===== src/rtl/turn_phase_seq.sv =====
// Turn-phase sequencer: walks START/ACTION/BUY/DRAW for each player and keeps
// the per-turn action and buy budgets; mode is the FSM state register itself.
module turn_phase_seq #(
  parameter int NUM_PLAYERS   = 2,
  parameter int START_ACTIONS = 1,
  parameter int START_BUYS    = 1
) (
  input  logic       clk,
  input  logic       reset,
  input  logic       e,
  input  logic       but_sel,
  input  logic       but_end,
  input  logic       action_played,
  input  logic [2:0] plus_actions,
  input  logic [2:0] plus_buys,
  input  logic       buy_done,
  input  logic       draw_done,
  input  logic       game_over,
  output logic [2:0] mode,
  output logic [3:0] actions_left,
  output logic [3:0] buys_left,
  output logic [1:0] player,
  output logic [7:0] turn_count
);

  typedef enum logic [2:0] {
    IDLE      = 3'd0,
    START     = 3'd1,
    ACTION    = 3'd2,
    ACTIONEND = 3'd3,
    BUY       = 3'd4,
    DRAW      = 3'd5,
    ENDGAME   = 3'd6
  } state_t;

  state_t     state_q, state_d;
  logic [3:0] act_q, act_d;
  logic [3:0] buys_q, buys_d;
  logic [1:0] player_q, player_d;
  logic [7:0] turn_q, turn_d;

  logic [4:0] act_sum, act_dec, buy_sum;
  logic [3:0] act_new, buys_new, buys_dec;

  // Inputs are single-cycle pulses sampled on each enabled edge; there is no
  // handshake back to the sender, so a pulse seen while e=0 is simply dropped.
  always_comb begin
    act_sum  = {1'b0, act_q} + {2'b00, plus_actions};
    act_dec  = (act_sum == 5'd0) ? 5'd0 : act_sum - 5'd1;
    act_new  = (act_dec > 5'd15) ? 4'd15 : act_dec[3:0];
    buy_sum  = {1'b0, buys_q} + {2'b00, plus_buys};
    buys_new = (buy_sum > 5'd15) ? 4'd15 : buy_sum[3:0];
    buys_dec = (buys_q == 4'd0) ? 4'd0 : buys_q - 4'd1;

    state_d  = state_q;
    act_d    = act_q;
    buys_d   = buys_q;
    player_d = player_q;
    turn_d   = turn_q;

    if (e) begin
      case (state_q)
        IDLE: state_d = START;
        START: begin
          act_d  = 4'(START_ACTIONS);
          buys_d = 4'(START_BUYS);
          if (but_sel) state_d = ACTION;
        end
        ACTION: begin
          if (action_played) begin
            act_d  = act_new;
            buys_d = buys_new;
          end
          if (but_end || act_d == 4'd0) state_d = ACTIONEND;
        end
        ACTIONEND: begin
          act_d   = 4'd0;
          state_d = BUY;
        end
        BUY: begin
          if (buy_done) buys_d = buys_dec;
          if (but_end || buys_d == 4'd0) state_d = DRAW;
        end
        DRAW: begin
          buys_d = 4'd0;
          if (draw_done) begin
            if (game_over) begin
              state_d = ENDGAME;
            end else begin
              state_d  = START;
              turn_d   = turn_q + 8'd1;
              player_d = (player_q == 2'(NUM_PLAYERS - 1)) ? 2'd0 : player_q + 2'd1;
            end
          end
        end
        ENDGAME: state_d = ENDGAME;
        default: state_d = IDLE;
      endcase
    end else if (state_q > ENDGAME) begin
      // The unused encoding recovers even while disabled.
      state_d = IDLE;
    end
  end

  always_ff @(posedge clk or negedge reset) begin
    if (!reset) begin
      state_q  <= IDLE;
      act_q    <= 4'd0;
      buys_q   <= 4'd0;
      player_q <= 2'd0;
      turn_q   <= 8'd0;
    end else begin
      state_q  <= state_d;
      act_q    <= act_d;
      buys_q   <= buys_d;
      player_q <= player_d;
      turn_q   <= turn_d;
    end
  end

  assign mode         = state_q;
  assign actions_left = act_q;
  assign buys_left    = buys_q;
  assign player       = player_q;
  assign turn_count   = turn_q;

endmodule


===== config.mk =====
export PLATFORM = asap7
export DESIGN_NAME = turn_phase_seq
export DESIGN_NICKNAME = d
export VERILOG_FILES = /design/src/rtl/turn_phase_seq.sv
export SDC_FILE = /design/constraint.sdc
export NUM_CORES = 1
export LEC_CHECK = 0
export BUFFER_PORTS_ARGS = -buffer_cell BUFx2_ASAP7_75t_R
export CAP_MARGIN = 20
export CELL_PAD_IN_SITES_DETAIL_PLACEMENT = 0
export CELL_PAD_IN_SITES_GLOBAL_PLACEMENT = 1
export CORE_UTILIZATION = 45
export CORNER = BC
export CTS_BUF_LIST = BUFx16f_ASAP7_75t_R
export CTS_CLUSTER_DIAMETER = 8
export CTS_CLUSTER_SIZE = 16
export DETAILED_ROUTE_END_ITERATION = 8
export PLACE_DENSITY = 0.87
export SYNTH_ARGS = -nofsm -noshare
export SYNTH_HDL_FRONTEND = slang
export SYNTH_SLANG_ARGS = --single-unit

===== constraint.sdc =====
# times in ps, capacitances in fF
create_clock -name clk -period 610 [get_ports clk]
set_clock_uncertainty 15 [all_clocks]
set_input_delay 61 -clock clk [delete_from_list [all_inputs] [get_ports clk]]
set_output_delay 61 -clock clk [all_outputs]
set_load 2 [all_outputs]

==> report_table.html, run 1 <==
<table>
<tr><th>Metric</th><th>Value</th></tr>
<tr><th colspan="2">Setup path</th></tr>
<tr><td>Top delay family on crit path</td><td>compound AO/OA/AOI/OAI gates</td></tr>
<tr><td>Buffers plus inverters on the worst setup path</td><td>1</td></tr>
<tr><td>Peak per-stage delay on the critical path</td><td>56 ps</td></tr>
<tr><td>Critical path fanouts, max</td><td>6</td></tr>
<tr><td>Critical path's slowest cell</td><td>DFFASRHQNx1_ASAP7_75t_R</td></tr>
<tr><td>Critical Path Source Type</td><td>flop</td></tr>
<tr><td>CP Data Required Time</td><td>608 ps</td></tr>
<tr><td>Type of destination of the critical path</td><td>flop</td></tr>
<tr><td>CP dominant cell by count</td><td>AND3x1_ASAP7_75t_R</td></tr>
<tr><td>Path type of the worst setup path</td><td>reg2reg</td></tr>
<tr><td>Worst Path Arrival</td><td>330 ps</td></tr>
<tr><td>Critical path cell sequence</td><td>INVx1, NAND2x1, FAx1, NOR2x1, AND3x1, AO22x1, OA211x2, AO32x1, AND3x1, AOI211x1</td></tr>
<tr><th colspan="2">Detailed routing</th></tr>
<tr><td>M4 layer wire length in the routed design</td><td>40 um</td></tr>
<tr><td>Vias</td><td>1824</td></tr>
<tr><td>Top Layer Used</td><td>M5</td></tr>
<tr><td>Iteration-0 DRC count of the detailed router</td><td>69</td></tr>
<tr><td>Wire length on M3</td><td>222 um</td></tr>
<tr><td>DRC violation count after routing</td><td>0</td></tr>
<tr><td>Detailed-route wire length per cell</td><td>1.610 um</td></tr>
<tr><td>Drt via density</td><td>6.355</td></tr>
<tr><td>Wl on M2</td><td>179 um</td></tr>
<tr><td>TritonRoute pass-1 iters</td><td>2</td></tr>
<tr><td>Post-DRT Antenna Nets</td><td>0</td></tr>
<tr><td>Total Wirelength</td><td>462 um</td></tr>
<tr><th colspan="2">Clock network</th></tr>
<tr><td>Insertion delay of the later-clocked pin in the worst-skew pair</td><td>29 ps</td></tr>
<tr><td>Total clock sinks</td><td>21</td></tr>
<tr><td>TritonCTS clock tree</td><td>done</td></tr>
<tr><td>TritonCTS buffer count</td><td>3</td></tr>
<tr><td>Clock slew at the register clock pins of the worst setup and hold paths</td><td>9 ps</td></tr>
<tr><td>Count of hold buffers inserted by post-cts repair</td><td>0</td></tr>
<tr><td>Bufs on Longest Clock Path</td><td>2</td></tr>
<tr><td>Buffer type at the clock tree root</td><td>BUFx16f_ASAP7_75t_R</td></tr>
<tr><td>H-Tree Depth</td><td>1</td></tr>
<tr><td>Resized cells post-CTS</td><td>0</td></tr>
<tr><td>Post-CTS setup repair buffer count</td><td>0</td></tr>
<tr><th colspan="2">Timing</th></tr>
<tr><td>Unrepaired setup endpoints after global routing</td><td>no</td></tr>
<tr><td>Total Neg Setup Slack</td><td>0 ps</td></tr>
<tr><td>Crit path setup slack, layout</td><td>278.3 ps</td></tr>
<tr><td>Max Transition Viols Final</td><td>0</td></tr>
<tr><td>Part of the cycle the worst path needs</td><td>0.5438</td></tr>
<tr><td>Final critical delay including setup and external delays</td><td>331.7 ps</td></tr>
<tr><td>Count of final hold-check violations</td><td>0</td></tr>
<tr><td>Headroom to the max-slew limit</td><td>0.7596</td></tr>
<tr><td>Setup-failing EPs final</td><td>0</td></tr>
<tr><td>Slew at the pin with the worst max-slew slack</td><td>76.92 ps</td></tr>
<tr><td>Top achievable clock speed</td><td>3.015 GHz</td></tr>
<tr><th colspan="2">Yosys</th></tr>
<tr><td>Portion of synthesized cell area occupied by the leading cell type</td><td>0.3291</td></tr>
<tr><td>Total standard cell area after synthesis</td><td>24.19 um^2</td></tr>
<tr><td>Dominant cells by area after synthesis</td><td>DFFASRHQNx1_ASAP7_75t_R, XNOR2x2_ASAP7_75t_R, INVx1_ASAP7_75t_R</td></tr>
<tr><td>Mean instance size in the synthesized netlist</td><td>0.1315 um^2</td></tr>
<tr><td>Area leader, netlist</td><td>DFFASRHQNx1_ASAP7_75t_R</td></tr>
<tr><td>Seq/Total Area, Yosys</td><td>0.3291</td></tr>
<tr><td>Warnings from Yosys</td><td>1</td></tr>
<tr><td>Cells after synthesis</td><td>184</td></tr>
<tr><td>Synth unique cells</td><td>34</td></tr>
<tr><td>Number of register bits inferred by synthesis</td><td>21</td></tr>
<tr><th colspan="2">Layout</th></tr>
<tr><td>Final layout net count</td><td>254</td></tr>
<tr><td>FILL cells</td><td>282</td></tr>
<tr><td>Post-route non-filler standard cell count</td><td>287</td></tr>
<tr><td>Syn-to-layout area delta</td><td>21.34%</td></tr>
<tr><td>Count of inserted antenna diode cells</td><td>0</td></tr>
<tr><td>Most common cell after layout, fill and taps aside</td><td>BUFx2_ASAP7_75t_R</td></tr>
<tr><td>Most frequent cells in the layout</td><td>BUFx2_ASAP7_75t_R, INVx1_ASAP7_75t_R, DFFASRHQNx1_ASAP7_75t_R, TIEHIx1_ASAP7_75t_R, NAND2x1_ASAP7_75t_R</td></tr>
<tr><td>Register Area</td><td>7.961 um^2</td></tr>
<tr><td>Share of cells above drive strength 1</td><td>0.3574</td></tr>
<tr><td>Area taken by multi-input logic gates</td><td>13.89 um^2</td></tr>
<tr><th colspan="2">Placement</th></tr>
<tr><td>Placed cell count</td><td>283</td></tr>
<tr><td>Pre-CTS setup slack</td><td>283.2 ps</td></tr>
<tr><td>Routability congestion estimate</td><td>0.5301</td></tr>
<tr><td>Port Buffer Count</td><td>35</td></tr>
<tr><td>Hpwl dp</td><td>361.5 um</td></tr>
<tr><th colspan="2">Global routing</th></tr>
<tr><td>Largest net degree at the start of global routing</td><td>22</td></tr>
<tr><td>Wire length of the first global-routing pass</td><td>771 um</td></tr>
<tr><td>Vias in the first global route</td><td>1709</td></tr>
<tr><td>Global-route usage over all layers</td><td>0.06752</td></tr>
<tr><td>Total overflow reported by the global router</td><td>0</td></tr>
<tr><th colspan="2">Die</th></tr>
<tr><td>Std cell rows</td><td>26</td></tr>
<tr><td>Die height</td><td>9.331 um</td></tr>
<tr><td>Die footprint</td><td>87.07 um^2</td></tr>
<tr><td>Starting density of the core</td><td>0.4726</td></tr>
<tr><td>Top-level port count</td><td>36</td></tr>
<tr><td>Area of the placeable core</td><td>51.18 um^2</td></tr>
<tr><td>Overall die width</td><td>9.331 um</td></tr>
<tr><th colspan="2">Power and ir drop</th></tr>
<tr><td>Peak supply drop</td><td>2401 uV</td></tr>
<tr><td>Power Dens Cells</td><td>12050 nW/um^2</td></tr>
<tr><td>Leak pwr</td><td>15.40 nW</td></tr>
<tr><th colspan="2">Status</th></tr>
<tr><td>Status</td><td>complete, no violations</td></tr>
<tr><th colspan="2">Flow run</th></tr>
<tr><td>Max-cap check violation count</td><td>0</td></tr>
<tr><th colspan="2">Hold path</th></tr>
<tr><td>Min-Delay Path Class</td><td>reg2reg</td></tr>
</table>
[cell usage after synthesis, drive strengths merged]
cell type,instances
INV,33
DFFASRHQN,21
NAND2,12
OAI21,11
XNOR2,11
OA21,9
AO21,8
BUF,8
NOR2,8
AND3,7
AO22,6
OA211,6
OR3,6
AND2,5
AO32,5
AOI21,4
OR2,4
FA,3
OA222,3
OAI22,3
OR4,3
OA22,2
AND4,1
AO211,1
AO221,1
AOI211,1
TIEHI,1
XOR2,1
[per-stage QoR]
stage	total power, mW	area [um^2]	hold WS [ps]	utilization
after floorplan	0.2629	25.06	20.71	-
final	0.3537	29.35	22.14	0.5735
after global placement	0.2876	28.33	21.86	0.5536
after CTS	0.3551	29.35	23.15	0.5735
after global routing	0.3672	29.35	23.80	0.5735
after detailed placement	0.2886	28.33	22.92	0.5536
[where the power goes]
group | switching, mW | internal [mW] | total [mW] | leakage (nW)
sequential | 0.0339 | 0.0683 | 0.102 | 2.33
clock | 0.0207 | 0.0454 | 0.0661 | 1.01
combinational | 0.0925 | 0.0929 | 0.185 | 12.1
total | 0.147 | 0.207 | 0.354 | 15.4
[registers in the layout, summed over array words and instances, names as in the netlist]
signal,cells
turn_count,8
actions_left,4
buys_left,4
mode,3
player,2
[metal layers]
metal	up-vias	GRT usage
M7	-	0
M6	0	0
M5	0	0.02301
M4	25	0.01922
M3	92	0.1357
M2	1003	0.1508
M1	704	-
[path summary, 6_finish.rpt]
check	cells past startpoint	slack, ps	start	end
worst min-delay path	1	22	player[1]	player[1]
worst max-delay path	10	278	actions_left[0]	mode[0]
min in group asynchronous	1	26	reset	turn_count[6]
worst max register to register	10	278	actions_left[0]	mode[0]
max in group asynchronous	1	538	reset	actions_left[1]
worst min register to register	1	22	player[1]	player[1]
[area by class of cell]
type / instances / area share
inverter: 33 / 0.05067
tie: 21 / 0.03130
multi-input combinational: 121 / 0.4734
clock inverter: 1 / 0.001987
clock buffer: 3 / 0.03279
timing repair buffer: 35 / 0.08694
tap: 52 / 0.05166
sequential: 21 / 0.2712
[cell families after synthesis]
kind of cell | Yosys count | share of synthesized area
and+or+nand+nor | 46 | 0.1694
buffers and inverters | 41 | 0.09464
adders and majority gates | 3 | 0.02532
AOI/OAI and AO/OA | 60 | 0.2996
xor gates and xnor gates | 12 | 0.08017
other | 1 | 0.001808
DFF | 21 | 0.3291
Note: power is estimated with default switching activity, not from simulation.
==> inputs of run 2 (changes only) <==
--- a/config.mk
+++ b/config.mk
@@ -9,13 +9,13 @@
 export CAP_MARGIN = 20
 export CELL_PAD_IN_SITES_DETAIL_PLACEMENT = 0
 export CELL_PAD_IN_SITES_GLOBAL_PLACEMENT = 1
-export CORE_UTILIZATION = 45
+export CORE_UTILIZATION = 40
 export CORNER = BC
 export CTS_BUF_LIST = BUFx16f_ASAP7_75t_R
 export CTS_CLUSTER_DIAMETER = 8
 export CTS_CLUSTER_SIZE = 16
 export DETAILED_ROUTE_END_ITERATION = 8
-export PLACE_DENSITY = 0.87
+export PLACE_DENSITY = 0.82
 export SYNTH_ARGS = -nofsm -noshare
 export SYNTH_HDL_FRONTEND = slang
 export SYNTH_SLANG_ARGS = --single-unit
==> constraint.sdc (replaced) <==
# times in ps, capacitances in fF
create_clock -name clk -period 290 [get_ports clk]
set_clock_uncertainty 15 [all_clocks]
set_input_delay 29 -clock clk [delete_from_list [all_inputs] [get_ports clk]]
set_output_delay 29 -clock clk [all_outputs]
set_load 2 [all_outputs]
==> run 2 against run 1 <==
Largest cell class unchanged. Fmax rose by 17%. Critical path depth rose by 1. Combinational power rose by 150%. Die area rose by 9.8%. Design area rose by 4.0%.
==> report_table.html, run 2 (same netlist as run 1, synthesis figures left out) <==
<table>
<tr><th>Metric</th><th>Value</th></tr>
<tr><th colspan="2">Die</th></tr>
<tr><td>Std cell rows</td><td>28 (was 26)</td></tr>
<tr><td>Die footprint</td><td>95.57 um^2 (was 87.07 um^2)</td></tr>
<tr><td>Die height</td><td>9.776 um (was 9.331 um)</td></tr>
<tr><td>Starting density of the core</td><td>0.4143 (was 0.4726)</td></tr>
<tr><td>Area of the placeable core</td><td>58.38 um^2 (was 51.18 um^2)</td></tr>
<tr><td>Top-level port count</td><td>36 (unchanged)</td></tr>
<tr><td>Overall die width</td><td>9.776 um (was 9.331 um)</td></tr>
<tr><th colspan="2">Setup path</th></tr>
<tr><td>CP dominant cell by count</td><td>AND3x1_ASAP7_75t_R (unchanged)</td></tr>
<tr><td>Register-to-register setup slack</td><td>7 ps (was 278 ps)</td></tr>
<tr><td>Worst Path Arrival</td><td>282 ps (was 330 ps)</td></tr>
<tr><td>Endpoint of the worst setup timing path</td><td>mode[0] (unchanged)</td></tr>
<tr><td>Peak per-stage delay on the critical path</td><td>45 ps (was 56 ps)</td></tr>
<tr><td>Length in cells of the worst reg-to-reg path</td><td>11 (was 10)</td></tr>
<tr><td>Start point of the critical path</td><td>actions_left[0] (unchanged)</td></tr>
<tr><td>RR Startpoint</td><td>actions_left[0] (unchanged)</td></tr>
<tr><td>R2r endpoint</td><td>mode[0] (unchanged)</td></tr>
<tr><td>Critical Path Source Type</td><td>flop (unchanged)</td></tr>
<tr><td>Instance count on the critical path</td><td>11 (was 10)</td></tr>
<tr><td>Type of destination of the critical path</td><td>flop (unchanged)</td></tr>
<tr><td>CP Data Required Time</td><td>289 ps (was 608 ps)</td></tr>
<tr><td>Path type of the worst setup path</td><td>reg2reg (unchanged)</td></tr>
<tr><td>Critical path's slowest cell</td><td>DFFASRHQNx1_ASAP7_75t_R (unchanged)</td></tr>
<tr><td>Critical path cell sequence</td><td>INVx2, NAND2x1, FAx1, XNOR2x1, XNOR2x2, AND3x1, AO22x1, OA211x2, AO32x2, AND3x1, AOI211x1 (was INVx1, NAND2x1, FAx1, NOR2x1, AND3x1, AO22x1, OA211x2, AO32x1, AND3x1, AOI211x1)</td></tr>
<tr><td>Buffers plus inverters on the worst setup path</td><td>1 (unchanged)</td></tr>
<tr><td>Top delay family on crit path</td><td>compound AO/OA/AOI/OAI gates (unchanged)</td></tr>
<tr><td>Critical path fanouts, max</td><td>6 (unchanged)</td></tr>
<tr><th colspan="2">Layout</th></tr>
<tr><td>Most common cell after layout, fill and taps aside</td><td>BUFx2_ASAP7_75t_R (unchanged)</td></tr>
<tr><td>Final layout net count</td><td>266 (was 254)</td></tr>
<tr><td>Most frequent cells in the layout</td><td>BUFx2_ASAP7_75t_R, INVx1_ASAP7_75t_R, DFFASRHQNx1_ASAP7_75t_R, TIEHIx1_ASAP7_75t_R, NAND2x1_ASAP7_75t_R (unchanged)</td></tr>
<tr><td>Number of flip-flops in the largest register</td><td>8 (unchanged)</td></tr>
<tr><td>Post-Layout Inst Area</td><td>30.52 um^2 (was 29.35 um^2)</td></tr>
<tr><td>Syn-to-layout area delta</td><td>26.16% (was 21.34%)</td></tr>
<tr><td>Area taken by multi-input logic gates</td><td>13.91 um^2 (was 13.89 um^2)</td></tr>
<tr><td>Final Util</td><td>0.5227 (was 0.5735)</td></tr>
<tr><td>Share of cells above drive strength 1</td><td>0.3927 (was 0.3574)</td></tr>
<tr><td>FILL cells</td><td>346 (was 282)</td></tr>
<tr><td>Count of inserted antenna diode cells</td><td>0 (unchanged)</td></tr>
<tr><td>Register Area</td><td>7.961 um^2 (unchanged)</td></tr>
<tr><td>Post-route non-filler standard cell count</td><td>303 (was 287)</td></tr>
<tr><th colspan="2">Detailed routing</th></tr>
<tr><td>TritonRoute pass-1 iters</td><td>3 (was 2)</td></tr>
<tr><td>Drt via density</td><td>6.139 (was 6.355)</td></tr>
<tr><td>Total Wirelength</td><td>464 um (was 462 um)</td></tr>
<tr><td>Detailed-route wire length per cell</td><td>1.531 um (was 1.610 um)</td></tr>
<tr><td>Iteration-0 DRC count of the detailed router</td><td>68 (was 69)</td></tr>
<tr><td>Vias</td><td>1860 (was 1824)</td></tr>
<tr><td>DRC violation count after routing</td><td>0 (unchanged)</td></tr>
<tr><td>Post-DRT Antenna Nets</td><td>0 (unchanged)</td></tr>
<tr><th colspan="2">Power and ir drop</th></tr>
<tr><td>Peak supply drop</td><td>5178 uV (was 2401 uV)</td></tr>
<tr><td>Leak pwr</td><td>16.45 nW (was 15.40 nW)</td></tr>
<tr><td>Total power of the final layout</td><td>0.7761 mW (was 0.3537 mW)</td></tr>
<tr><td>Power Dens Cells</td><td>25430 nW/um^2 (was 12050 nW/um^2)</td></tr>
<tr><th colspan="2">Clock network</th></tr>
<tr><td>Clock slew at the register clock pins of the worst setup and hold paths</td><td>8 ps (was 9 ps)</td></tr>
<tr><td>Insertion delay of the later-clocked pin in the worst-skew pair</td><td>28 ps (was 29 ps)</td></tr>
<tr><td>TritonCTS clock tree</td><td>done (unchanged)</td></tr>
<tr><td>H-Tree Depth</td><td>1 (unchanged)</td></tr>
<tr><td>TritonCTS buffer count</td><td>3 (unchanged)</td></tr>
<tr><td>Bufs on Longest Clock Path</td><td>2 (unchanged)</td></tr>
<tr><td>Total clock sinks</td><td>21 (unchanged)</td></tr>
<tr><td>Buffer type at the clock tree root</td><td>BUFx16f_ASAP7_75t_R (unchanged)</td></tr>
<tr><th colspan="2">Global routing</th></tr>
<tr><td>Vias in the first global route</td><td>1710 (was 1709)</td></tr>
<tr><td>Global-route usage over all layers</td><td>0.05990 (was 0.06752)</td></tr>
<tr><td>Layer with the highest usage</td><td>M2 (unchanged)</td></tr>
<tr><td>M3 routing resource usage after global routing</td><td>0.1194 (was 0.1357)</td></tr>
<tr><td>Total overflow reported by the global router</td><td>0 (unchanged)</td></tr>
<tr><td>Wire length of the first global-routing pass</td><td>765 um (was 771 um)</td></tr>
<tr><td>GRT M4 Usage</td><td>0.01634 (was 0.01922)</td></tr>
<tr><td>M2 global-route usage</td><td>0.1325 (was 0.1508)</td></tr>
<tr><td>Largest net degree at the start of global routing</td><td>22 (unchanged)</td></tr>
<tr><th colspan="2">Timing</th></tr>
<tr><td>Final critical delay including setup and external delays</td><td>282.6 ps (was 331.7 ps)</td></tr>
<tr><td>Top achievable clock speed</td><td>3.538 GHz (was 3.015 GHz)</td></tr>
<tr><td>Setup-failing EPs final</td><td>0 (unchanged)</td></tr>
<tr><td>Max Transition Viols Final</td><td>0 (unchanged)</td></tr>
<tr><td>Crit path setup slack, layout</td><td>7.375 ps (was 278.3 ps)</td></tr>
<tr><td>Slew at the pin with the worst max-slew slack</td><td>71.19 ps (was 76.92 ps)</td></tr>
<tr><td>Count of final hold-check violations</td><td>0 (unchanged)</td></tr>
<tr><td>Final hold slack</td><td>5.719 ps (was 22.14 ps)</td></tr>
<tr><td>Part of the cycle the worst path needs</td><td>0.9746 (was 0.5438)</td></tr>
<tr><td>Unrepaired setup endpoints after global routing</td><td>no (unchanged)</td></tr>
<tr><td>Total Neg Setup Slack</td><td>0 ps (unchanged)</td></tr>
<tr><td>Headroom to the max-slew limit</td><td>0.7775 (was 0.7596)</td></tr>
<tr><th colspan="2">Placement</th></tr>
<tr><td>DP Area</td><td>29.34 um^2 (was 28.33 um^2)</td></tr>
<tr><td>Pre-CTS setup slack</td><td>1.724 ps (was 283.2 ps)</td></tr>
<tr><td>Routability congestion estimate</td><td>0.5265 (was 0.5301)</td></tr>
<tr><td>Placed cell count</td><td>297 (was 283)</td></tr>
<tr><td>Port Buffer Count</td><td>35 (unchanged)</td></tr>
<tr><td>Hpwl dp</td><td>372.1 um (was 361.5 um)</td></tr>
<tr><th colspan="2">Status</th></tr>
<tr><td>Status</td><td>complete, no violations (unchanged)</td></tr>
<tr><th colspan="2">Flow run</th></tr>
<tr><td>Max-cap check violation count</td><td>0 (unchanged)</td></tr>
<tr><th colspan="2">Hold path</th></tr>
<tr><td>Worst hold path stage count</td><td>3 (was 1)</td></tr>
<tr><td>Min-Delay Path Class</td><td>in2reg (was reg2reg)</td></tr>
</table>
run 2: worst min-delay path, delay by kind of cell:
kind	cells	cell delay (ps)
compound gates	2	15
buf+inv	1	16
run 2: layout make-up:
cell class,count,area share
clock inverter,1,0.001433
clock buffer,3,0.03153
tie,21,0.03010
timing repair buffer,47,0.1175
tap,56,0.05351
sequential,21,0.2609
multi-input combinational,121,0.4558
inverter,33,0.04921
run 2: layer usage:
layer / up-vias / wire [um]
M7: - / 0
M6: 0 / 0
M5: 0 / 18
M4: 20 / 36
M3: 84 / 230
M2: 1029 / 180
M1: 727 / -
run 2: worst min path at each step:
stage	slack (ps)	endpoint	start
after floorplan	-3	actions_left[0]	reset
after global placement	22	player[1]	player[1]
after detailed placement	22	player[1]	player[1]
after CTS	6	buys_left[1]	e
after global routing	7	buys_left[2]	reset
final	6	buys_left[1]	e
run 2: what timing repair did:
item	CTS	global route
resized for setup	0	1
endpoints found under the hold margin	21	0
hold buffers	1	0
setup buffers	0	1
setup endpoints to repair	0	3
run 2: where the power goes:
part	switching (mW)	internal (mW)	total [mW]
registers	0.0400	0.144	0.184
logic	0.231	0.222	0.454
clock network	0.0437	0.0953	0.139
total	0.315	0.461	0.776
==> inputs of run 3 (changes only) <==
--- a/config.mk
+++ b/config.mk
@@ -15,7 +15,7 @@
 export CTS_CLUSTER_DIAMETER = 8
 export CTS_CLUSTER_SIZE = 16
 export DETAILED_ROUTE_END_ITERATION = 8
-export PLACE_DENSITY = 0.82
+export PLACE_DENSITY = 0.76
 export SYNTH_ARGS = -nofsm -noshare
 export SYNTH_HDL_FRONTEND = slang
 export SYNTH_SLANG_ARGS = --single-unit
==> run 3 against run 2 <==
First-iteration DRC count shrank 8.8%. Design area rose by 0.72%. Global-route usage increased by 0.15 points. Register-to-register slack about the same. Sequential share of layout area is 0.19 points lower. Critical path depth unchanged. Highest routed layer unchanged.
==> report_table.html, run 3 (same netlist as run 1, synthesis figures left out) <==
<table>
<tr><th>Metric</th><th>Value</th></tr>
<tr><th colspan="2">Layout</th></tr>
<tr><td>FILL cells</td><td>363 (was 346)</td></tr>
<tr><td>Most frequent cells in the layout</td><td>BUFx2_ASAP7_75t_R, INVx1_ASAP7_75t_R, DFFASRHQNx1_ASAP7_75t_R, TIEHIx1_ASAP7_75t_R, BUFx3_ASAP7_75t_R (was BUFx2_ASAP7_75t_R, INVx1_ASAP7_75t_R, DFFASRHQNx1_ASAP7_75t_R, TIEHIx1_ASAP7_75t_R, NAND2x1_ASAP7_75t_R)</td></tr>
<tr><td>Share of cells above drive strength 1</td><td>0.4016 (was 0.3927)</td></tr>
<tr><td>Area taken by multi-input logic gates</td><td>13.91 um^2 (unchanged)</td></tr>
<tr><td>Register Area</td><td>7.961 um^2 (unchanged)</td></tr>
<tr><td>Number of flip-flops in the largest register</td><td>8 (unchanged)</td></tr>
<tr><td>Final layout net count</td><td>268 (was 266)</td></tr>
<tr><td>Syn-to-layout area delta</td><td>27.07% (was 26.16%)</td></tr>
<tr><td>Most common cell after layout, fill and taps aside</td><td>BUFx2_ASAP7_75t_R (unchanged)</td></tr>
<tr><td>Count of inserted antenna diode cells</td><td>0 (unchanged)</td></tr>
<tr><th colspan="2">Timing</th></tr>
<tr><td>Final hold slack</td><td>4.553 ps (was 5.719 ps)</td></tr>
<tr><td>Part of the cycle the worst path needs</td><td>0.9696 (was 0.9746)</td></tr>
<tr><td>Slew at the pin with the worst max-slew slack</td><td>72.09 ps (was 71.19 ps)</td></tr>
<tr><td>Setup-failing EPs final</td><td>0 (unchanged)</td></tr>
<tr><td>Final critical delay including setup and external delays</td><td>281.2 ps (was 282.6 ps)</td></tr>
<tr><td>Headroom to the max-slew limit</td><td>0.7747 (was 0.7775)</td></tr>
<tr><td>Unrepaired setup endpoints after global routing</td><td>no (unchanged)</td></tr>
<tr><td>Top achievable clock speed</td><td>3.556 GHz (was 3.538 GHz)</td></tr>
<tr><td>Count of final hold-check violations</td><td>0 (unchanged)</td></tr>
<tr><td>Max Transition Viols Final</td><td>0 (unchanged)</td></tr>
<tr><th colspan="2">Detailed routing</th></tr>
<tr><td>Detailed-route wire length per cell</td><td>1.570 um (was 1.531 um)</td></tr>
<tr><td>Vias</td><td>1885 (was 1860)</td></tr>
<tr><td>DRC violation count after routing</td><td>0 (unchanged)</td></tr>
<tr><td>Iteration-0 DRC count of the detailed router</td><td>62 (was 68)</td></tr>
<tr><td>Total Wirelength</td><td>479 um (was 464 um)</td></tr>
<tr><td>Post-DRT Antenna Nets</td><td>0 (unchanged)</td></tr>
<tr><td>Wire length on M3</td><td>230 um (unchanged)</td></tr>
<tr><td>TritonRoute pass-1 iters</td><td>2 (was 3)</td></tr>
<tr><td>Drt via density</td><td>6.180 (was 6.139)</td></tr>
<tr><td>M4 layer wire length in the routed design</td><td>30 um (was 36 um)</td></tr>
<tr><td>Wl on M2</td><td>198 um (was 180 um)</td></tr>
<tr><th colspan="2">Setup path</th></tr>
<tr><td>Critical Path Source Type</td><td>flop (unchanged)</td></tr>
<tr><td>R2r endpoint</td><td>mode[0] (unchanged)</td></tr>
<tr><td>Length in cells of the worst reg-to-reg path</td><td>11 (unchanged)</td></tr>
<tr><td>Endpoint of the worst setup timing path</td><td>mode[0] (unchanged)</td></tr>
<tr><td>Worst Path Arrival</td><td>280 ps (was 282 ps)</td></tr>
<tr><td>CP Data Required Time</td><td>289 ps (about the same)</td></tr>
<tr><td>Peak per-stage delay on the critical path</td><td>44 ps (was 45 ps)</td></tr>
<tr><td>Type of destination of the critical path</td><td>flop (unchanged)</td></tr>
<tr><td>CP dominant cell by count</td><td>AND3x1_ASAP7_75t_R (unchanged)</td></tr>
<tr><td>Critical path cell sequence</td><td>INVx2, NAND2x1, FAx1, XNOR2x1, XNOR2x2, AND3x1, AO22x1, OA211x2, AO32x2, AND3x1, AOI211x1 (unchanged)</td></tr>
<tr><td>Start point of the critical path</td><td>actions_left[0] (unchanged)</td></tr>
<tr><td>Path type of the worst setup path</td><td>reg2reg (unchanged)</td></tr>
<tr><td>RR Startpoint</td><td>actions_left[0] (unchanged)</td></tr>
<tr><td>Register-to-register setup slack</td><td>9 ps (was 7 ps)</td></tr>
<tr><td>Critical path's slowest cell</td><td>DFFASRHQNx1_ASAP7_75t_R (unchanged)</td></tr>
<tr><td>Critical path fanouts, max</td><td>6 (unchanged)</td></tr>
<tr><th colspan="2">Die</th></tr>
<tr><td>Die footprint</td><td>95.57 um^2 (unchanged)</td></tr>
<tr><td>Starting density of the core</td><td>0.4143 (unchanged)</td></tr>
<tr><td>Area of the placeable core</td><td>58.38 um^2 (unchanged)</td></tr>
<tr><td>Overall die width</td><td>9.776 um (unchanged)</td></tr>
<tr><td>Die height</td><td>9.776 um (unchanged)</td></tr>
<tr><td>Top-level port count</td><td>36 (unchanged)</td></tr>
<tr><td>Std cell rows</td><td>28 (unchanged)</td></tr>
<tr><th colspan="2">Flow run</th></tr>
<tr><td>Max-cap check violation count</td><td>0 (unchanged)</td></tr>
<tr><th colspan="2">Global routing</th></tr>
<tr><td>Largest net degree at the start of global routing</td><td>22 (unchanged)</td></tr>
<tr><td>Vias in the first global route</td><td>1733 (was 1710)</td></tr>
<tr><td>Wire length of the first global-routing pass</td><td>768 um (was 765 um)</td></tr>
<tr><td>Total overflow reported by the global router</td><td>0 (unchanged)</td></tr>
<tr><td>Global-route usage over all layers</td><td>0.06137 (was 0.05990)</td></tr>
<tr><th colspan="2">Placement</th></tr>
<tr><td>Hpwl dp</td><td>382.6 um (was 372.1 um)</td></tr>
<tr><td>Port Buffer Count</td><td>35 (unchanged)</td></tr>
<tr><td>Routability congestion estimate</td><td>0.5022 (was 0.5265)</td></tr>
<tr><th colspan="2">Clock network</th></tr>
<tr><td>Buffer type at the clock tree root</td><td>BUFx16f_ASAP7_75t_R (unchanged)</td></tr>
<tr><td>H-Tree Depth</td><td>1 (unchanged)</td></tr>
<tr><td>Insertion delay of the later-clocked pin in the worst-skew pair</td><td>29 ps (was 28 ps)</td></tr>
<tr><td>TritonCTS clock tree</td><td>done (unchanged)</td></tr>
<tr><td>Total clock sinks</td><td>21 (unchanged)</td></tr>
<tr><td>Clock slew at the register clock pins of the worst setup and hold paths</td><td>10 ps (was 8 ps)</td></tr>
<tr><td>Bufs on Longest Clock Path</td><td>2 (unchanged)</td></tr>
<tr><td>TritonCTS buffer count</td><td>3 (unchanged)</td></tr>
<tr><th colspan="2">Status</th></tr>
<tr><td>Status</td><td>complete, no violations (unchanged)</td></tr>
<tr><th colspan="2">Power and ir drop</th></tr>
<tr><td>Power Dens Cells</td><td>25590 nW/um^2 (was 25430 nW/um^2)</td></tr>
<tr><td>Total power of the final layout</td><td>0.7864 mW (was 0.7761 mW)</td></tr>
<tr><td>Leak pwr</td><td>16.71 nW (was 16.45 nW)</td></tr>
<tr><td>Peak supply drop</td><td>4902 uV (was 5178 uV)</td></tr>
<tr><th colspan="2">Hold path</th></tr>
<tr><td>Min-Delay Path Class</td><td>in2async (was in2reg)</td></tr>
</table>
==> run 3: how the worst min path moves through the flow <==
stage / from / end / slack, ps / depth (start not counted)
4_1_cts: reset / buys_left[2] / 6 / 2
3_3_place_gp: player[1] / player[1] / 22 / 1
5_1_grt: reset / buys_left[2] / 6 / 2
6_report: reset / buys_left[2] / 5 / 2
2_1_floorplan: reset / actions_left[0] / -3 / 0
3_5_place_dp: player[1] / player[1] / 23 / 1
==> run 3: per-layer routing <==
metal / track usage / up-vias / part of all wire
M2: 0.1389 / 1060 / 0.41
M3: 0.1188 / 77 / 0.48
M6: 0 / 0 / 0
M1: - / 731 / -
M4: 0.01634 / 17 / 0.063
M5: 0.02576 / 0 / 0.040
M7: 0 / - / 0
==> run 3: final cells by class <==
type                            instances  area share
Clock inverter                          1    0.002846
Sequential cell                        21      0.2590
Clock buffer                            3     0.03131
Inverter                               33     0.04886
Multi-Input combinational cell        121      0.4526
Timing Repair Buffer                   49      0.1224
Tie cell                               21     0.02989
Tap cell                               56     0.05313
==> run 3: report_power, final <==
part	internal, mW	switching, mW
registers	0.143	0.0449
logic	0.226	0.229
clock network	0.0966	0.0457
total	0.466	0.320
==> run 3: metrics by stage <==
stage | util | instances | worst slack, ps | setup TNS [ps] | cell area [um^2]
6_report | 0.5265 | 305 | 8.819 | 0 | 30.73
5_1_grt | 0.5265 | 305 | 1.911 | 0 | 30.73
4_1_cts | 0.5247 | 304 | 0.6451 | 0 | 30.63
3_5_place_dp | 0.5055 | 299 | 1.819 | 0 | 29.51
3_3_place_gp | 0.5055 | 299 | 6.023 | 0 | 29.51
2_1_floorplan | - | 204 | -20.25 | -57.63 | 25.08
==> run 3: critical path: cells and delay by family (launching register included) <==
| family | cells | cell delay (ps) |
|---|---|---|
| XOR/XNOR | 2 | 51 |
| flip-flops | 1 | 44 |
| AO/OA/AOI/OAI | 4 | 84 |
| adder cells (fa/ha/maj) | 1 | 21 |
| AND/OR/NAND/NOR | 3 | 41 |
| buffers and inverters | 1 | 10 |
==> run 3: repair_timing <==
action                                  CTS  global route
hold buffers                              1             0
hold endpoints to repair                 21             0
endpoints found under the setup margin    0             3
setup buffers                             0             1
resized for setup                         0             1
